`src/rtl/ice40_audio_buf_pkg.sv`:
```
// Shared constants for the audio feature-buffer arbiter: state encodings,
// default geometry and write-queue entry layout.
package ice40_audio_buf_pkg;

  localparam int DEF_ADDR_W   = 14;
  localparam int DEF_DATA_W   = 16;
  localparam int DEF_WQ_DEPTH = 8;

  // Queue entry is {blk_end, addr, data}, blk_end in the MSB.
  localparam int WQ_BLK_W = 1;

  localparam logic [1:0] S_WR    = 2'd0;
  localparam logic [1:0] S_DRAIN = 2'd1;
  localparam logic [1:0] S_LOCK  = 2'd2;

  function automatic int wq_entry_w(input int aw, input int dw);
    return WQ_BLK_W + aw + dw;
  endfunction

endpackage

```
`src/rtl/ice40_audio_wq.sv`:
```
// Synchronous FIFO used as the front-end write queue; head entry is
// presented combinationally so it can be written to memory on the pop cycle.
module ice40_audio_wq #(
  parameter int W     = 31,
  parameter int DEPTH = 8,
  localparam int PTR_W = $clog2(DEPTH),
  localparam int CNT_W = PTR_W + 1
) (
  input  logic             clk,
  input  logic             reset,
  input  logic             push_i,
  input  logic             pop_i,
  input  logic [W-1:0]     din_i,
  output logic [W-1:0]     dout_o,
  output logic             full_o,
  output logic             empty_o,
  output logic [CNT_W-1:0] count_o
);

  logic [W-1:0]     mem_q [DEPTH];
  logic [PTR_W-1:0] wr_ptr_q, wr_ptr_d;
  logic [PTR_W-1:0] rd_ptr_q, rd_ptr_d;
  logic [CNT_W-1:0] cnt_q, cnt_d;
  logic             do_push, do_pop;

  assign full_o  = (cnt_q == CNT_W'(DEPTH));
  assign empty_o = (cnt_q == '0);
  assign count_o = cnt_q;
  assign dout_o  = mem_q[rd_ptr_q];

  assign do_push = push_i && !full_o;
  assign do_pop  = pop_i && !empty_o;

  // Power-of-two depth lets the pointers wrap by natural overflow.
  always_comb begin
    wr_ptr_d = wr_ptr_q;
    rd_ptr_d = rd_ptr_q;
    cnt_d    = cnt_q;
    if (do_push) wr_ptr_d = wr_ptr_q + PTR_W'(1);
    if (do_pop)  rd_ptr_d = rd_ptr_q + PTR_W'(1);
    case ({do_push, do_pop})
      2'b10:   cnt_d = cnt_q + CNT_W'(1);
      2'b01:   cnt_d = cnt_q - CNT_W'(1);
      default: cnt_d = cnt_q;
    endcase
  end

  always_ff @(posedge clk) begin
    if (reset) begin
      wr_ptr_q <= '0;
      rd_ptr_q <= '0;
      cnt_q    <= '0;
    end else begin
      wr_ptr_q <= wr_ptr_d;
      rd_ptr_q <= rd_ptr_d;
      cnt_q    <= cnt_d;
    end
  end

  always_ff @(posedge clk) begin
    if (do_push) mem_q[wr_ptr_q] <= din_i;
  end

endmodule

```
`src/rtl/ice40_audio_buf_arb.sv`:
```
// Arbitrates a single-port SPRAM between a queued front-end writer and an
// NN engine that takes exclusive read windows after the queue is drained.
module ice40_audio_buf_arb
  import ice40_audio_buf_pkg::*;
#(
  parameter int ADDR_W   = DEF_ADDR_W,
  parameter int DATA_W   = DEF_DATA_W,
  parameter int WQ_DEPTH = DEF_WQ_DEPTH
) (
  input  logic              clk,
  input  logic              reset,
  input  logic              i_wr_req,
  input  logic [ADDR_W-1:0] i_wr_addr,
  input  logic [DATA_W-1:0] i_wr_data,
  input  logic              i_wr_blk_end,
  output logic              o_wr_full,
  input  logic              i_rd_req,
  input  logic              i_rd_hold,
  output logic              o_rd_rdy,
  input  logic              i_rd_en,
  input  logic [ADDR_W-1:0] i_rd_addr,
  output logic [DATA_W-1:0] o_rd_data,
  output logic              o_rd_vld,
  output logic [ADDR_W-1:0] o_mem_addr,
  output logic [DATA_W-1:0] o_mem_wdata,
  output logic              o_mem_we,
  input  logic [DATA_W-1:0] i_mem_rdata,
  output logic [7:0]        o_blk_idx,
  output logic [7:0]        o_drop_cnt
);

  localparam int ENT_W = wq_entry_w(ADDR_W, DATA_W);
  localparam int CNT_W = $clog2(WQ_DEPTH) + 1;

  logic [1:0]       state_q, state_d;
  logic [7:0]       blk_idx_q, blk_idx_d;
  logic [7:0]       drop_cnt_q, drop_cnt_d;
  logic             rd_vld_q, rd_vld_d;

  logic [ENT_W-1:0] wq_din, wq_dout;
  logic             wq_full, wq_empty, wq_pop;
  logic [CNT_W-1:0] wq_count;
  logic             ent_blk_end;
  logic [ADDR_W-1:0] ent_addr;
  logic [DATA_W-1:0] ent_data;
  logic             lock;

  assign wq_din      = {i_wr_blk_end, i_wr_addr, i_wr_data};
  assign ent_blk_end = wq_dout[ENT_W-1];
  assign ent_addr    = wq_dout[DATA_W +: ADDR_W];
  assign ent_data    = wq_dout[DATA_W-1:0];

  assign lock   = (state_q == S_LOCK);
  assign wq_pop = !wq_empty && !lock;

  ice40_audio_wq #(
    .W     (ENT_W),
    .DEPTH (WQ_DEPTH)
  ) u_wq (
    .clk     (clk),
    .reset   (reset),
    .push_i  (i_wr_req),
    .pop_i   (wq_pop),
    .din_i   (wq_din),
    .dout_o  (wq_dout),
    .full_o  (wq_full),
    .empty_o (wq_empty),
    .count_o (wq_count)
  );

  // Grant only on a cycle the queue is empty, so late writes extend the drain.
  always_comb begin
    state_d = state_q;
    case (state_q)
      S_WR:    if (i_rd_req) state_d = S_DRAIN;
      S_DRAIN: if (wq_count == '0 && !wq_pop) state_d = S_LOCK;
      S_LOCK:  if (!i_rd_req && !i_rd_hold) state_d = S_WR;
      default: state_d = S_WR;
    endcase
  end

  always_comb begin
    blk_idx_d  = blk_idx_q;
    drop_cnt_d = drop_cnt_q;
    if (wq_pop && ent_blk_end) blk_idx_d = blk_idx_q + 8'd1;
    if (i_wr_req && wq_full && drop_cnt_q != 8'hFF) drop_cnt_d = drop_cnt_q + 8'd1;
    rd_vld_d = i_rd_en && lock;
  end

  always_ff @(posedge clk) begin
    if (reset) begin
      state_q    <= S_WR;
      blk_idx_q  <= '0;
      drop_cnt_q <= '0;
      rd_vld_q   <= 1'b0;
    end else begin
      state_q    <= state_d;
      blk_idx_q  <= blk_idx_d;
      drop_cnt_q <= drop_cnt_d;
      rd_vld_q   <= rd_vld_d;
    end
  end

  assign o_wr_full   = wq_full;
  assign o_rd_rdy    = lock;
  assign o_rd_vld    = rd_vld_q;
  assign o_rd_data   = i_mem_rdata;
  assign o_mem_we    = wq_pop;
  assign o_mem_addr  = lock ? i_rd_addr : ent_addr;
  assign o_mem_wdata = ent_data;
  assign o_blk_idx   = blk_idx_q;
  assign o_drop_cnt  = drop_cnt_q;

endmodule

```
`config.mk`:
```
export PLATFORM = ihp-sg13g2
export DESIGN_NAME = ice40_audio_buf_arb
export DESIGN_NICKNAME = d
export VERILOG_FILES = /design/src/rtl/ice40_audio_buf_pkg.sv /design/src/rtl/ice40_audio_wq.sv /design/src/rtl/ice40_audio_buf_arb.sv
export SDC_FILE = /design/constraint.sdc
export NUM_CORES = 1
export LEC_CHECK = 0
export ABC_AREA = 1
export ABC_CLOCK_PERIOD_IN_PS = 3850
export BUFFER_PORTS_ARGS = -buffer_cell sg13g2_buf_2
export CELL_PAD_IN_SITES_DETAIL_PLACEMENT = 0
export CELL_PAD_IN_SITES_GLOBAL_PLACEMENT = 1
export CORE_ASPECT_RATIO = 1.4
export CORE_MARGIN = 22
export CORE_UTILIZATION = 33
export CTS_CLUSTER_SIZE = 8
export DETAILED_ROUTE_END_ITERATION = 16
export PLACE_DENSITY = 0.6
export SYNTH_ARGS = -nofsm -noshare
export SYNTH_HDL_FRONTEND = slang
export SYNTH_SLANG_ARGS = --single-unit
export TNS_END_PERCENT = 50
```
`constraint.sdc`:
```
create_clock -name clk -period 3.85 [get_ports clk]
set_clock_uncertainty 0.15 [all_clocks]
set_input_delay 0.9625 -clock clk [delete_from_list [all_inputs] [get_ports clk]]
set_output_delay 0.9625 -clock clk [all_outputs]
set_load 0.01 [all_outputs]
```
Yosys cells after proc, flatten, opt, wreduce, memory -nomap -nowiden
Memories as Yosys holds them, arrays and structs flattened. A register that Yosys moved wholly into a read port is not among the register bits. Index checks and enable logic that the tools add are counted.

Register bits after elaboration: 29. RAM bits: 248. Bits of input ports: 67. Output and inout port bits: 66. Word-level logic and storage cells: 52. Memories kept: 1.

Memory list: u_wq.mem_q (words 8, width 31, rd ports 1, clocked after Yosys merged registers in 1, write ports 1, RTL line ice40_audio_wq.sv:20) `logic [W-1:0] mem_q [DEPTH];`.

Add/subtract/negate cells: 6. Equality and inequality tests: 9. Mux-type cells: 10. Reduce and logical (&&, ||, !) cells: 19.

Operators by type and width (number): adder 8 x 1 -> 8 bit, second input constant (2); 2-to-1 mux 14 bit (1); logical AND 1 bit (9); inequality test 8 bit, second input constant (1); one-hot mux 4 bit (2 select lines) (1); adder 3 x 1 -> 3 bit, second input constant (2); zero test 1 bit (6); 2-to-1 mux 2 bit (3); 2-to-1 mux 3 bit (2); one-hot mux 2 bit (3 select lines) (1); adder 4 x 1 -> 4 bit, second input constant (1); equality test 2 x 1 -> 1 bit, second input constant (2); equality test 2 bit, second input constant (2); equality test 4 bit, second input constant (1); zero test 4 bit (1); inequality test 2 bit, second input constant (2); subtractor 4 x 1 -> 4 bit, second input constant (1); AND reduction 3 bit (1); zero test 2 bit (1); 2-to-1 mux 1 bit (2); inequality test 2 x 1 -> 1 bit, second input constant (1); nonzero test 2 bit (1).

Longest topological paths before layout
Gate-level depths: netlist of the first run.

Depth after elaboration: 7. Gate-level depth with buffers: 12. Depth with buffers taken out: 11.

Cells and area by module
A second synthesis of the first run with hierarchy kept.

Cell total of the unflattened synthesis: 1581. Area, all modules: 25424.1 µm².

By module, submodules not included: ice40_audio_wq (instances 1, cells an instance 1438, area an instance 23326.6 µm², sequential area each 12786.1 µm²); ice40_audio_buf_arb (instances 1, cells an instance 143, area an instance 2097.4 µm², sequential area each 930.8 µm²).

Least setup slack after synthesis of the first run
Ideal clock, no wire load.

Path kind: input to output. Start point: input i_rd_addr[0]. End point: output o_mem_addr[0]. Arrival time: 1.110 ns. Required time: 2.738 ns. Slack: 1.627 ns. Cell stages on the path: 2. Buffers on the path: 0. Cell sequence: inv_1 > o21ai_1.

Word-level cells in the longest chain between the ends: 1.

RTL lines: start: declaration (RTL line ice40_audio_buf_arb.sv:21) `input logic [ADDR_W-1:0] i_rd_addr,`; 2-to-1 mux 14 bit (RTL line ice40_audio_buf_arb.sv:109) `assign o_mem_addr = lock ? i_rd_addr : ent_addr;`; end: declaration (RTL line ice40_audio_buf_arb.sv:24) `output logic [ADDR_W-1:0] o_mem_addr,`.

No other way between the ends.

==> results of run 1 <==
registers in the layout, indices dropped and copies added, names as in the netlist, named ones only:
name and cells:
o_drop_cnt 8, u_wq.mem_q 248, u_wq.rd_ptr_q 3, o_rd_vld 1, o_blk_idx 8, state_q 2
u_wq.count_o 4, u_wq.wr_ptr_q 3
where the power goes:
| part | internal [W] | total [W] | switching (W) |
|---|---|---|---|
| combinational | 0.000843 | 0.00219 | 0.00135 |
| clock | 0.00185 | 0.00277 | 0.000917 |
| sequential | 0.00508 | 0.00538 | 0.000305 |
worst max-delay path, delay by kind of cell (launching register included):
| family | cells | cell delay, ns |
|---|---|---|
| buffers and inverters | 6 | 1.03 |
| AOI/OAI and AO/OA | 4 | 0.33 |
| DFF | 1 | 0.26 |
synthesized netlist by cell type (all sizes together):
cell type / number / area, um^2
o21ai: 392 / 3560
nand2: 297 / 2200
dfrbpq: 280 / 13700
inv: 176 / 973
a21oi: 143 / 1300
buf: 126 / 1580
nor2: 77 / 573
nand3b: 29 / 368
nand3: 25 / 227
a21o: 16 / 203
nor2b: 9 / 107
nor3: 9 / 96.2
nand2b: 6 / 54.4
xnor2: 3 / 43.5
xor2: 2 / 29.0
a22oi: 1 / 10.8
and3: 1 / 12.7
nand4: 1 / 10.9
or2: 1 / 9.07
tiehi: 1 / 7.26
metal layers:
layer / up-vias / GRT usage, % / routed length [um]
Metal1: 6053 / - / -
Metal2: 4815 / 15.1 / 26500
Metal3: 99 / 10.8 / 22800
Metal4: 0 / 0.0125 / 719
Metal5: - / 0 / 0
final cells by class:
class | count | area (um^2) | share of cell area (%)
Clock buffer | 49 | 2220 | 7.47
Inverter | 176 | 973 | 3.27
Multi-Input combinational cell | 1012 | 8790 | 29.6
Sequential cell | 280 | 13700 | 46.1
Tie cell | 280 | 2030 | 6.83
Timing Repair Buffer | 251 | 2010 | 6.75
kinds of logic (layout without fill, tap and decap cells):
logic type,after synthesis,in the layout,synth area share (%)
XOR/XNOR,5,5,0.289
AO/OA/AOI/OAI,552,552,20.2
buffers and inverters,302,476,10.2
AND/OR/NAND/NOR,455,455,14.6
other,1,280,0.0289
flip-flops,280,280,54.7
worst max-delay path by stage:
stage	startpoint	endpoint	slack (ns)	cells past startpoint
after floorplan	i_rd_addr[0]	o_mem_addr[0]	1.63	2
after global placement	i_wr_req	u_wq.mem_q[1][23]	1.07	6
after detailed placement	i_wr_req	u_wq.mem_q[7][19]	1.07	8
after CTS	flop	o_mem_wdata[13]	0.77	10
after global routing	flop	o_mem_wdata[13]	0.61	10
final	flop	o_mem_wdata[13]	0.84	10
metrics by stage:
stage,hold slack (ns),setup slack (ns),util [%],total power (W)
2_1_floorplan,0.107,1.63,-,0.00682
3_3_place_gp,0.126,1.07,36.4,0.00761
3_5_place_dp,0.131,1.07,36.4,0.00765
4_1_cts,0.140,0.774,39.3,0.0104
5_1_grt,0.148,0.613,39.3,0.0109
6_report,0.139,0.842,39.3,0.0103
==> impl_metrics.prom, run 1 <==
# TYPE chip_impl_metric gauge
chip_impl_metric{name="power-per-cell-area",unit="nW/um^2"} 348
chip_impl_metric{name="fillerInstances",unit=""} 4856
chip_impl_metric{name="synthCells",unit=""} 1595
chip_impl_info{name="timing.critical_path.cells",value="buf_1 -> buf_1 -> buf_1 -> buf_1 -> buf_1 -> o21ai_1 -> a21oi_1 -> a21oi_1 -> o21ai_1 -> buf_2"} 1
chip_impl_info{name="cts_tree",value="done"} 1
chip_impl_metric{name="place_inst",unit=""} 1999
chip_impl_metric{name="netlist-cell-type-count",unit=""} 29
chip_impl_metric{name="placeable_area",unit="um^2"} 75700
chip_impl_metric{name="fraction_of_layout_cells_with_a_size_suffix_above_1",unit="%"} 8.84
chip_impl_metric{name="area_delta_synth_final",unit="%"} 18.6
chip_impl_metric{name="timing.critical_path.fanout_max",unit=""} 8
chip_impl_metric{name="dr.first_iter.drc_count",unit=""} 383
chip_impl_metric{name="floorplan.initialDensity",unit="%"} 33.1
chip_impl_metric{name="timing.reg2reg.worst_path_depth",unit=""} 12
chip_impl_metric{name="clock.fmax",unit="MHz"} 332
chip_impl_metric{name="ctsResizeCount",unit=""} 0
chip_impl_metric{name="reg2reg_slack",unit="ns"} 1.75
chip_impl_info{name="category_of_the_critical_setup_timing_path",value="reg2out"} 1
chip_impl_metric{name="port_buffers",unit=""} 100
chip_impl_metric{name="tns",unit="ns"} 0
chip_impl_metric{name="diodes",unit=""} 0
chip_impl_metric{name="cp_data_arrival_time",unit="ns"} 1.90
chip_impl_metric{name="detailedPlacementHpwl",unit="um"} 38600
chip_impl_metric{name="detail_route.drc_violations",unit=""} 0
chip_impl_metric{name="nNetsFinal",unit=""} 2112
chip_impl_metric{name="synth_area_per_cell",unit="um^2"} 15.7
chip_impl_metric{name="synth.cell_area",unit="um^2"} 25100
chip_impl_metric{name="wl_per_cell",unit="um"} 24.4
chip_impl_metric{name="irDropWorstVdd",unit="uV"} 5640
chip_impl_metric{name="grt_first_pass_wirelength",unit="um"} 77400
chip_impl_metric{name="clock_insertion_delay_at_the_later_pin_of_the_skew_report",unit="ns"} 0.27
chip_impl_metric{name="numCtsBuffers",unit=""} 44
chip_impl_info{name="cpMaxStageDelayCell",value="sg13g2_dfrbpq_1"} 1
chip_impl_metric{name="cts-htree-levels",unit=""} 3
chip_impl_metric{name="drt_wl_total",unit="um"} 50000
chip_impl_metric{name="min_period_over_period",unit="%"} 78.1
chip_impl_metric{name="number_of_vias_in_the_routed_layout",unit=""} 11000
chip_impl_metric{name="drv_fanout",unit=""} 0
chip_impl_info{name="hold_path.class",value="reg2reg"} 1
chip_impl_metric{name="worst-endpoint-required",unit="ns"} 2.74
chip_impl_metric{name="die_width",unit="um"} 277
chip_impl_metric{name="globalRouteTotalUtil",unit="%"} 6.40
chip_impl_metric{name="first_global_vias",unit=""} 11600
chip_impl_info{name="startpoint_type",value="flop"} 1
chip_impl_info{name="holdCritStartpoint",value="u_wq.mem_q[6][23]"} 1
chip_impl_metric{name="report.final.slew_viol_count",unit=""} 0
chip_impl_metric{name="fp.dieH",unit="um"} 370
chip_impl_metric{name="tapcell.inserted",unit=""} 0
chip_impl_metric{name="gr-total-overflow",unit=""} 0
chip_impl_metric{name="grt_antenna_before_repair",unit=""} 0
chip_impl_metric{name="top_level_port_count",unit=""} 133
chip_impl_metric{name="synth-seq-cells",unit=""} 280
chip_impl_metric{name="viasPerCell",unit=""} 5.35
chip_impl_info{name="run_status",value="finished, final reports clean"} 1
chip_impl_metric{name="period_minus_slack",unit="ns"} 3.01
chip_impl_info{name="timing.hold.worst_endpoint",value="u_wq.mem_q[6][23]"} 1
chip_impl_metric{name="cts.reportedPaths.clkPinSlew",unit="ns"} 0.03
chip_impl_metric{name="post_cts_hold_buffer_count",unit=""} 0
chip_impl_metric{name="fin_cells",unit=""} 2048
chip_impl_info{name="layout_commonest_cell",value="sg13g2_o21ai_1"} 1
chip_impl_info{name="final_cell_mix",value="392 x sg13g2_o21ai_1, 286 x sg13g2_nand2_1, 280 x sg13g2_dfrbpq_1, 280 x sg13g2_tiehi, 170 x sg13g2_inv_1"} 1
chip_impl_info{name="category_of_the_worst_setup_path_capture_point",value="output port"} 1
chip_impl_metric{name="largest_buffer_count_on_any_clock_path",unit=""} 3
chip_impl_metric{name="final_antenna_net_count",unit=""} 0
chip_impl_info{name="regToRegEndpoint",value="o_blk_idx[3]"} 1
chip_impl_metric{name="holdPathStages",unit=""} 2
chip_impl_info{name="timing.critical_path.mode_cell",value="sg13g2_buf_1"} 1
chip_impl_metric{name="timing.slew.headroom",unit="%"} 71.6
chip_impl_metric{name="setup_violations",unit=""} 0
chip_impl_metric{name="hold_viol",unit=""} 0
chip_impl_metric{name="crit_path_max_incr_delay",unit="ns"} 0.26
chip_impl_metric{name="synth-seq-area-share",unit="%"} 54.7
chip_impl_metric{name="max_cap_violations",unit=""} 0
chip_impl_metric{name="globalplace.congestion",unit=""} 0.519
chip_impl_metric{name="core.rowCount",unit=""} 86
chip_impl_metric{name="stdcell_area",unit="um^2"} 29700
chip_impl_metric{name="cts.sinks",unit=""} 280
chip_impl_metric{name="postCtsSetupRepairBufs",unit=""} 0
chip_impl_metric{name="leakage",unit="nW"} 3000
chip_impl_metric{name="synth.yosys.warnings",unit=""} 1
chip_impl_metric{name="design.die.area",unit="um^2"} 103000
chip_impl_info{name="grt_setup_unrepaired",value="false"} 1
chip_impl_info{name="root_buffer",value="sg13g2_buf_16"} 1
chip_impl_metric{name="worst-slew-pin-transition",unit="ns"} 0.712
chip_impl_metric{name="dpl-instance-area",unit="um^2"} 27500
chip_impl_metric{name="grt_max_degree",unit=""} 9
chip_impl_metric{name="drtPass1Iterations",unit=""} 4
(Power assumes the default switching activity.)
==> run 2: changes to the inputs <==
--- a/config.mk
+++ b/config.mk
@@ -6,7 +6,7 @@
 export NUM_CORES = 1
 export LEC_CHECK = 0
 export ABC_AREA = 1
-export ABC_CLOCK_PERIOD_IN_PS = 3850
+export ABC_CLOCK_PERIOD_IN_PS = 2600
 export BUFFER_PORTS_ARGS = -buffer_cell sg13g2_buf_2
 export CELL_PAD_IN_SITES_DETAIL_PLACEMENT = 0
 export CELL_PAD_IN_SITES_GLOBAL_PLACEMENT = 1
@@ -15,7 +15,7 @@
 export CORE_UTILIZATION = 33
 export CTS_CLUSTER_SIZE = 8
 export DETAILED_ROUTE_END_ITERATION = 16
-export PLACE_DENSITY = 0.6
+export PLACE_DENSITY = 0.63
 export SYNTH_ARGS = -nofsm -noshare
 export SYNTH_HDL_FRONTEND = slang
 export SYNTH_SLANG_ARGS = --single-unit
==> constraint.sdc (replaced) <==
create_clock -name clk -period 2.6 [get_ports clk]
set_clock_uncertainty 0.15 [all_clocks]
set_input_delay 0.65 -clock clk [delete_from_list [all_inputs] [get_ports clk]]
set_output_delay 0.65 -clock clk [all_outputs]
set_load 0.01 [all_outputs]
==> run 2 against run 1 <==
Compared with the run above: critical path depth shrank 2; global-route usage down 0.055 points; combinational power increased by 51%; final cell count is 1.1% higher; worst setup slack got worse by 0.63 ns; sequential share of layout area decreased by 0.53 points; hold slack got worse by 0.0036 ns; critical endpoint is now o_mem_wdata[4]; register-to-register slack got worse by 1.1 ns; largest power group unchanged.
==> impl_metrics.prom, run 2 (synthesized netlist as in run 1, its figures left out) <==
# TYPE chip_impl_metric gauge
chip_impl_info{name="run_status",value="finished, final reports clean"} 1
chip_impl_metric{name="max_cap_violations",unit=""} 0
chip_impl_info{name="root_buffer",value="sg13g2_buf_16"} 1
chip_impl_metric{name="gr-total-overflow",unit=""} 0
chip_impl_metric{name="die_width",unit="um"} 277
chip_impl_metric{name="largest_register_ffs",unit=""} 248
chip_impl_metric{name="numCtsBuffers",unit=""} 44
chip_impl_info{name="registers.top_by_ff_count",value="u_wq.mem_q"} 1
chip_impl_info{name="layout_commonest_cell",value="sg13g2_o21ai_1"} 1
chip_impl_info{name="critical_path.top_delay_family",value="buffers and inverters"} 1
chip_impl_info{name="grt_setup_unrepaired",value="false"} 1
chip_impl_metric{name="fillerInstances",unit=""} 4802
chip_impl_info{name="category_of_the_critical_setup_timing_path",value="reg2out"} 1
chip_impl_metric{name="finalPower",unit="W"} 0.0153
chip_impl_info{name="timing.critical_path.cells",value="buf_2 -> buf_1 -> buf_1 -> o21ai_1 -> a21oi_1 -> a21oi_1 -> o21ai_1 -> buf_2"} 1
chip_impl_metric{name="cp_data_arrival_time",unit="ns"} 1.59
chip_impl_metric{name="timing.reg2reg.worst_path_depth",unit=""} 10
chip_impl_metric{name="globalRouteTotalUtil",unit="%"} 6.34
chip_impl_metric{name="holdPathStages",unit=""} 2
chip_impl_metric{name="first_global_vias",unit=""} 11600
chip_impl_metric{name="worst-slew-pin-transition",unit="ns"} 0.506
chip_impl_metric{name="timing.critical_path.fanout_max",unit=""} 8
chip_impl_metric{name="area_delta_synth_final",unit="%"} 20.0
chip_impl_info{name="final_cell_mix",value="392 x sg13g2_o21ai_1, 286 x sg13g2_nand2_1, 280 x sg13g2_dfrbpq_1, 280 x sg13g2_tiehi, 170 x sg13g2_inv_1"} 1
chip_impl_metric{name="cts.sinks",unit=""} 280
chip_impl_metric{name="viasPerCell",unit=""} 5.31
chip_impl_metric{name="drtPass1Iterations",unit=""} 4
chip_impl_metric{name="top_level_port_count",unit=""} 133
chip_impl_metric{name="report.final.slew_viol_count",unit=""} 0
chip_impl_metric{name="buffers_and_inverters_on_the_worst_path",unit=""} 4
chip_impl_metric{name="drt_wl_total",unit="um"} 49200
chip_impl_info{name="hold_path.class",value="reg2reg"} 1
chip_impl_metric{name="crit_path_max_incr_delay",unit="ns"} 0.26
chip_impl_metric{name="post_cts_hold_buffer_count",unit=""} 0
chip_impl_metric{name="largest_buffer_count_on_any_clock_path",unit=""} 3
chip_impl_info{name="cpMaxStageDelayCell",value="sg13g2_dfrbpq_1"} 1
chip_impl_metric{name="tapcell.inserted",unit=""} 0
chip_impl_metric{name="dpl-instance-area",unit="um^2"} 27900
chip_impl_metric{name="final_antenna_net_count",unit=""} 0
chip_impl_metric{name="detailedPlacementHpwl",unit="um"} 37700
chip_impl_metric{name="ctsResizeCount",unit=""} 0
chip_impl_metric{name="tns",unit="ns"} 0
chip_impl_metric{name="floorplan.initialDensity",unit="%"} 33.1
chip_impl_metric{name="irDropWorstVdd",unit="uV"} 18000
chip_impl_metric{name="grt_max_degree",unit=""} 9
chip_impl_metric{name="period_minus_slack",unit="ns"} 2.39
chip_impl_metric{name="fp.dieH",unit="um"} 370
chip_impl_info{name="cts_tree",value="done"} 1
chip_impl_info{name="timing.hold.worst_endpoint",value="u_wq.mem_q[6][25]"} 1
chip_impl_metric{name="number_of_vias_in_the_routed_layout",unit=""} 11000
chip_impl_metric{name="drv_fanout",unit=""} 0
chip_impl_metric{name="reg2reg_slack",unit="ns"} 0.66
chip_impl_metric{name="power-per-cell-area",unit="nW/um^2"} 510
chip_impl_metric{name="min_period_over_period",unit="%"} 91.9
chip_impl_info{name="category_of_the_worst_setup_path_capture_point",value="output port"} 1
chip_impl_metric{name="setup_violations",unit=""} 0
chip_impl_metric{name="wl_per_cell",unit="um"} 23.7
chip_impl_metric{name="hold_viol",unit=""} 0
chip_impl_metric{name="dr.first_iter.drc_count",unit=""} 395
chip_impl_info{name="startpoint_type",value="flop"} 1
chip_impl_metric{name="diodes",unit=""} 0
chip_impl_metric{name="fraction_of_layout_cells_with_a_size_suffix_above_1",unit="%"} 9.95
chip_impl_info{name="regToRegEndpoint",value="o_blk_idx[4]"} 1
chip_impl_metric{name="cts.reportedPaths.clkPinSlew",unit="ns"} 0.02
chip_impl_metric{name="grt_antenna_before_repair",unit=""} 0
chip_impl_metric{name="stdcell_area",unit="um^2"} 30100
chip_impl_metric{name="grt_first_pass_wirelength",unit="um"} 76400
chip_impl_metric{name="detail_route.drc_violations",unit=""} 0
chip_impl_info{name="holdCritStartpoint",value="u_wq.mem_q[6][25]"} 1
chip_impl_metric{name="globalplace.congestion",unit=""} 0.516
chip_impl_metric{name="cts-htree-levels",unit=""} 3
chip_impl_metric{name="worst-endpoint-required",unit="ns"} 1.80
chip_impl_metric{name="clock_insertion_delay_at_the_later_pin_of_the_skew_report",unit="ns"} 0.27
chip_impl_metric{name="nNetsFinal",unit=""} 2135
chip_impl_metric{name="leakage",unit="nW"} 2990
chip_impl_metric{name="placeable_area",unit="um^2"} 75700
chip_impl_metric{name="design.die.area",unit="um^2"} 103000
chip_impl_metric{name="timing.slew.headroom",unit="%"} 79.8
chip_impl_metric{name="clock.fmax",unit="MHz"} 419
chip_impl_metric{name="port_buffers",unit=""} 100
chip_impl_metric{name="postCtsSetupRepairBufs",unit=""} 0
chip_impl_metric{name="core.rowCount",unit=""} 86
-- run 2: cell types whose count changed in the layout (fill, tap and decap cells not counted), sizes merged --
cell and change:
buf +23
-- run 2: per-stage QoR --
stage | util (%) | cells | hold slack, ns | setup WS, ns
finish | 39.8 | 2071 | 0.135 | 0.211
global route | 39.8 | 2071 | 0.150 | 0.00140
CTS | 39.8 | 2071 | 0.139 | 0.145
detailed placement | 36.8 | 2022 | 0.131 | 0.371
global placement | 36.8 | 2022 | 0.128 | 0.429
floorplan | - | 1874 | 0.107 | 0.920
-- run 2: worst max-delay path by stage --
stage,start,depth (start not counted),slack [ns],end
global route,flop,8,0.001,o_mem_wdata[4]
global placement,i_wr_req,8,0.43,u_wq.mem_q[5][22]
floorplan,flop,7,0.92,o_mem_wdata[10]
finish,flop,8,0.21,o_mem_wdata[4]
CTS,flop,8,0.15,o_mem_wdata[5]
detailed placement,i_wr_req,8,0.37,u_wq.mem_q[5][7]
-- run 2: final cells by class --
| class | count | area, um^2 | area share [%] |
|---|---|---|---|
| Inverter | 176 | 973 | 3.23 |
| Multi-Input combinational cell | 1012 | 8790 | 29.2 |
| Sequential cell | 280 | 13700 | 45.6 |
| Tie cell | 280 | 2030 | 6.75 |
| Timing Repair Buffer | 274 | 2350 | 7.81 |
| Clock buffer | 49 | 2220 | 7.39 |
-- run 2: power breakdown --
part | internal, W | switching [W] | total [W]
sequential | 0.00752 | 0.000413 | 0.00793
combinational | 0.00129 | 0.00201 | 0.00330
clock | 0.00274 | 0.00136 | 0.00411
-- run 2: metal layers --
| metal | GRT usage [%] | part of all wire (%) | wire length (um) | vias up |
|---|---|---|---|---|
| Metal1 | - | - | - | 6100 |
| Metal2 | 14.9 | 52 | 25600 | 4817 |
| Metal3 | 10.8 | 47 | 23100 | 70 |
| Metal4 | 0.0501 | 1.1 | 519 | 0 |
| Metal5 | 0 | 0 | 0 | - |
-- run 2: worst register-to-register path, stage delays in order, from the launching register on --
cell	delay, ns
sg13g2_dfrbpq_1	0.26
sg13g2_inv_2	0.16
sg13g2_buf_1	0.16
sg13g2_buf_1	0.15
sg13g2_nand2b_1	0.06
sg13g2_nand3_1	0.07
sg13g2_nand3_1	0.08
sg13g2_nand3_1	0.35
sg13g2_inv_2	0.19
sg13g2_nand2b_1	0.11
sg13g2_a21oi_1	0.08
==> run 3: changes to the inputs <==
--- a/config.mk
+++ b/config.mk
@@ -6,16 +6,16 @@
 export NUM_CORES = 1
 export LEC_CHECK = 0
 export ABC_AREA = 1
-export ABC_CLOCK_PERIOD_IN_PS = 2600
+export ABC_CLOCK_PERIOD_IN_PS = 2700
 export BUFFER_PORTS_ARGS = -buffer_cell sg13g2_buf_2
 export CELL_PAD_IN_SITES_DETAIL_PLACEMENT = 0
 export CELL_PAD_IN_SITES_GLOBAL_PLACEMENT = 1
 export CORE_ASPECT_RATIO = 1.4
 export CORE_MARGIN = 22
-export CORE_UTILIZATION = 33
+export CORE_UTILIZATION = 47
 export CTS_CLUSTER_SIZE = 8
 export DETAILED_ROUTE_END_ITERATION = 16
-export PLACE_DENSITY = 0.63
+export PLACE_DENSITY = 0.82
 export SYNTH_ARGS = -nofsm -noshare
 export SYNTH_HDL_FRONTEND = slang
 export SYNTH_SLANG_ARGS = --single-unit
==> constraint.sdc (replaced) <==
create_clock -name clk -period 2.7 [get_ports clk]
set_clock_uncertainty 0.15 [all_clocks]
set_input_delay 0.675 -clock clk [delete_from_list [all_inputs] [get_ports clk]]
set_output_delay 0.675 -clock clk [all_outputs]
set_load 0.01 [all_outputs]
==> run 3 against run 2 <==
Compared with the run above: utilization up 16 points; critical path type unchanged; count of clock-buffer cells in the layout unchanged; via count up 2.6%; sequential power down 3.3%; non-clock buffer count down 5; die area down 26%; critical endpoint is now o_mem_addr[9]; worst setup slack better by 0.036 ns; clock power down 12%.
==> impl_metrics.prom, run 3 (synthesized netlist as in run 1, its figures left out) <==
# TYPE chip_impl_metric gauge
chip_impl_metric{name="detailedPlacementHpwl",unit="um"} 36400
chip_impl_info{name="run_status",value="finished, final reports clean"} 1
chip_impl_metric{name="detail_route.drc_violations",unit=""} 0
chip_impl_metric{name="area_taken_by_multi_input_logic_gates",unit="um^2"} 8790
chip_impl_metric{name="wl_per_cell",unit="um"} 22.8
chip_impl_metric{name="cts-htree-levels",unit=""} 3
chip_impl_metric{name="dr.first_iter.drc_count",unit=""} 502
chip_impl_info{name="timing.hold.worst_endpoint",value="u_wq.mem_q[2][0]"} 1
chip_impl_metric{name="report.final.slew_viol_count",unit=""} 0
chip_impl_metric{name="worst-endpoint-required",unit="ns"} 1.88
chip_impl_info{name="regToRegEndpoint",value="o_blk_idx[2]"} 1
chip_impl_metric{name="fin_cells",unit=""} 2066
chip_impl_metric{name="fp.dieH",unit="um"} 317
chip_impl_info{name="registers.top_by_ff_count",value="u_wq.mem_q"} 1
chip_impl_metric{name="viasPerCell",unit=""} 5.46
chip_impl_metric{name="tapcell.inserted",unit=""} 0
chip_impl_metric{name="cts.sinks",unit=""} 280
chip_impl_info{name="root_buffer",value="sg13g2_buf_8"} 1
chip_impl_metric{name="tns",unit="ns"} 0
chip_impl_metric{name="grt_max_degree",unit=""} 9
chip_impl_metric{name="timing.reg2reg.worst_path_depth",unit=""} 9
chip_impl_metric{name="max_cap_violations",unit=""} 0
chip_impl_metric{name="design.die.area",unit="um^2"} 75900
chip_impl_metric{name="final_antenna_net_count",unit=""} 0
chip_impl_info{name="startpoint_type",value="flop"} 1
chip_impl_metric{name="holdPathStages",unit=""} 2
chip_impl_metric{name="cts.reportedPaths.clkPinSlew",unit="ns"} 0.03
chip_impl_metric{name="numCtsBuffers",unit=""} 44
chip_impl_metric{name="worst-slew-pin-transition",unit="ns"} 0.547
chip_impl_metric{name="drv_fanout",unit=""} 0
chip_impl_metric{name="placeable_area",unit="um^2"} 53000
chip_impl_metric{name="first_global_vias",unit=""} 11400
chip_impl_metric{name="die_width",unit="um"} 239
chip_impl_info{name="final_cell_mix",value="392 x sg13g2_o21ai_1, 286 x sg13g2_nand2_1, 280 x sg13g2_dfrbpq_1, 280 x sg13g2_tiehi, 170 x sg13g2_inv_1"} 1
chip_impl_metric{name="gr-total-overflow",unit=""} 0
chip_impl_metric{name="globalRouteTotalUtil",unit="%"} 8.10
chip_impl_metric{name="reg2reg_slack",unit="ns"} 0.86
chip_impl_metric{name="number_of_vias_in_the_routed_layout",unit=""} 11300
chip_impl_metric{name="grt_first_pass_wirelength",unit="um"} 74100
chip_impl_metric{name="ctsResizeCount",unit=""} 0
chip_impl_metric{name="drtPass1Iterations",unit=""} 4
chip_impl_metric{name="port_buffers",unit=""} 100
chip_impl_metric{name="timing.slew.headroom",unit="%"} 78.2
chip_impl_info{name="category_of_the_worst_setup_path_capture_point",value="output port"} 1
chip_impl_metric{name="top_level_port_count",unit=""} 133
chip_impl_info{name="holdCritStartpoint",value="u_wq.mem_q[2][0]"} 1
chip_impl_metric{name="setup_violations",unit=""} 0
chip_impl_metric{name="fraction_of_layout_cells_with_a_size_suffix_above_1",unit="%"} 9.54
chip_impl_metric{name="fillerInstances",unit=""} 2972
chip_impl_metric{name="clock_insertion_delay_at_the_later_pin_of_the_skew_report",unit="ns"} 0.30
chip_impl_metric{name="floorplan.initialDensity",unit="%"} 47.3
chip_impl_info{name="hold_path.class",value="reg2reg"} 1
chip_impl_metric{name="timing.critical_path.fanout_max",unit=""} 8
chip_impl_metric{name="drt_wl_total",unit="um"} 47100
chip_impl_info{name="category_of_the_critical_setup_timing_path",value="reg2out"} 1
chip_impl_info{name="layout_commonest_cell",value="sg13g2_o21ai_1"} 1
chip_impl_metric{name="grt_antenna_before_repair",unit=""} 0
chip_impl_metric{name="largest_register_ffs",unit=""} 248
chip_impl_metric{name="postCtsSetupRepairBufs",unit=""} 0
chip_impl_metric{name="nNetsFinal",unit=""} 2130
chip_impl_metric{name="cp_data_arrival_time",unit="ns"} 1.63
chip_impl_metric{name="clock.fmax",unit="MHz"} 408
chip_impl_metric{name="hold_viol",unit=""} 0
chip_impl_info{name="cts_tree",value="done"} 1
chip_impl_metric{name="area_delta_synth_final",unit="%"} 18.7
chip_impl_metric{name="setup_ws",unit="ns"} 0.247
chip_impl_metric{name="post_cts_hold_buffer_count",unit=""} 0
chip_impl_metric{name="dpl_worst_slack",unit="ns"} 0.493
chip_impl_metric{name="irDropWorstVdd",unit="uV"} 5770
chip_impl_metric{name="period_minus_slack",unit="ns"} 2.45
chip_impl_metric{name="core.rowCount",unit=""} 72
chip_impl_metric{name="globalplace.congestion",unit=""} 0.521
chip_impl_metric{name="leakage",unit="nW"} 1600
chip_impl_info{name="grt_setup_unrepaired",value="false"} 1
chip_impl_metric{name="diodes",unit=""} 0
chip_impl_metric{name="sequential_cell_area",unit="um^2"} 13700
chip_impl_metric{name="place_inst",unit=""} 2017
chip_impl_metric{name="largest_buffer_count_on_any_clock_path",unit=""} 3
chip_impl_metric{name="min_period_over_period",unit="%"} 90.9
chip_impl_metric{name="power-per-cell-area",unit="nW/um^2"} 484
run 3: cell count changes in the layout (fill, tap and decap cells not counted), sizes merged:
cell | previous run | this run
buf | 323 | 318
run 3: final cells by class:
| cell class | count | area share, % |
|---|---|---|
| timing repair buffer | 269 | 7.44 |
| multi-input combinational | 1012 | 29.6 |
| inverter | 176 | 3.27 |
| sequential | 280 | 46.1 |
| tie | 280 | 6.83 |
| clock buffer | 49 | 6.81 |
run 3: worst max path at each step:
stage	to	slack, ns	depth (start not counted)
finish	o_mem_addr[9]	0.25	9
global route	o_mem_addr[13]	0.06	9
CTS	o_mem_addr[1]	0.18	9
detailed placement	u_wq.mem_q[1][19]	0.49	8
global placement	u_wq.mem_q[1][16]	0.49	7
floorplan	o_mem_wdata[10]	1.0	7
run 3: critical path, cell delays in order, from the launching register on:
cell             delay, ns
sg13g2_dfrbpq_1       0.26
sg13g2_buf_1          0.21
sg13g2_buf_2          0.14
sg13g2_buf_1          0.18
sg13g2_o21ai_1        0.10
sg13g2_a21oi_1        0.08
sg13g2_nand3b_1       0.08
sg13g2_nand3_1        0.09
sg13g2_o21ai_1        0.06
sg13g2_buf_2          0.12
run 3: routing by layer:
metal	up-vias	GRT usage, %	part of all wire [%]	wire length, um
Metal1	6103	-	-	-
Metal2	4995	20.7	56	26400
Metal3	174	12.5	42	19900
Metal4	0	0.0114	1.7	794
Metal5	-	0	0	0
run 3: report_power, final:
group / total, W / internal, W / switching, W
clock: 0.00362 / 0.00239 / 0.00123
sequential: 0.00767 / 0.00724 / 0.000427
combinational: 0.00311 / 0.00122 / 0.00189
total: 0.0144 / 0.0108 / 0.00355
run 3: stage by stage:
stage | utilization (%) | power (W) | hold WS (ns) | cell area, um^2
6_report | 56.1 | 0.0144 | 0.135 | 29800
5_1_grt | 56.1 | 0.0151 | 0.153 | 29800
4_1_cts | 56.1 | 0.0145 | 0.139 | 29800
3_5_place_dp | 52.3 | 0.0108 | 0.131 | 27700
3_3_place_gp | 52.3 | 0.0108 | 0.127 | 27700
2_1_floorplan | - | 0.00972 | 0.107 | 27100
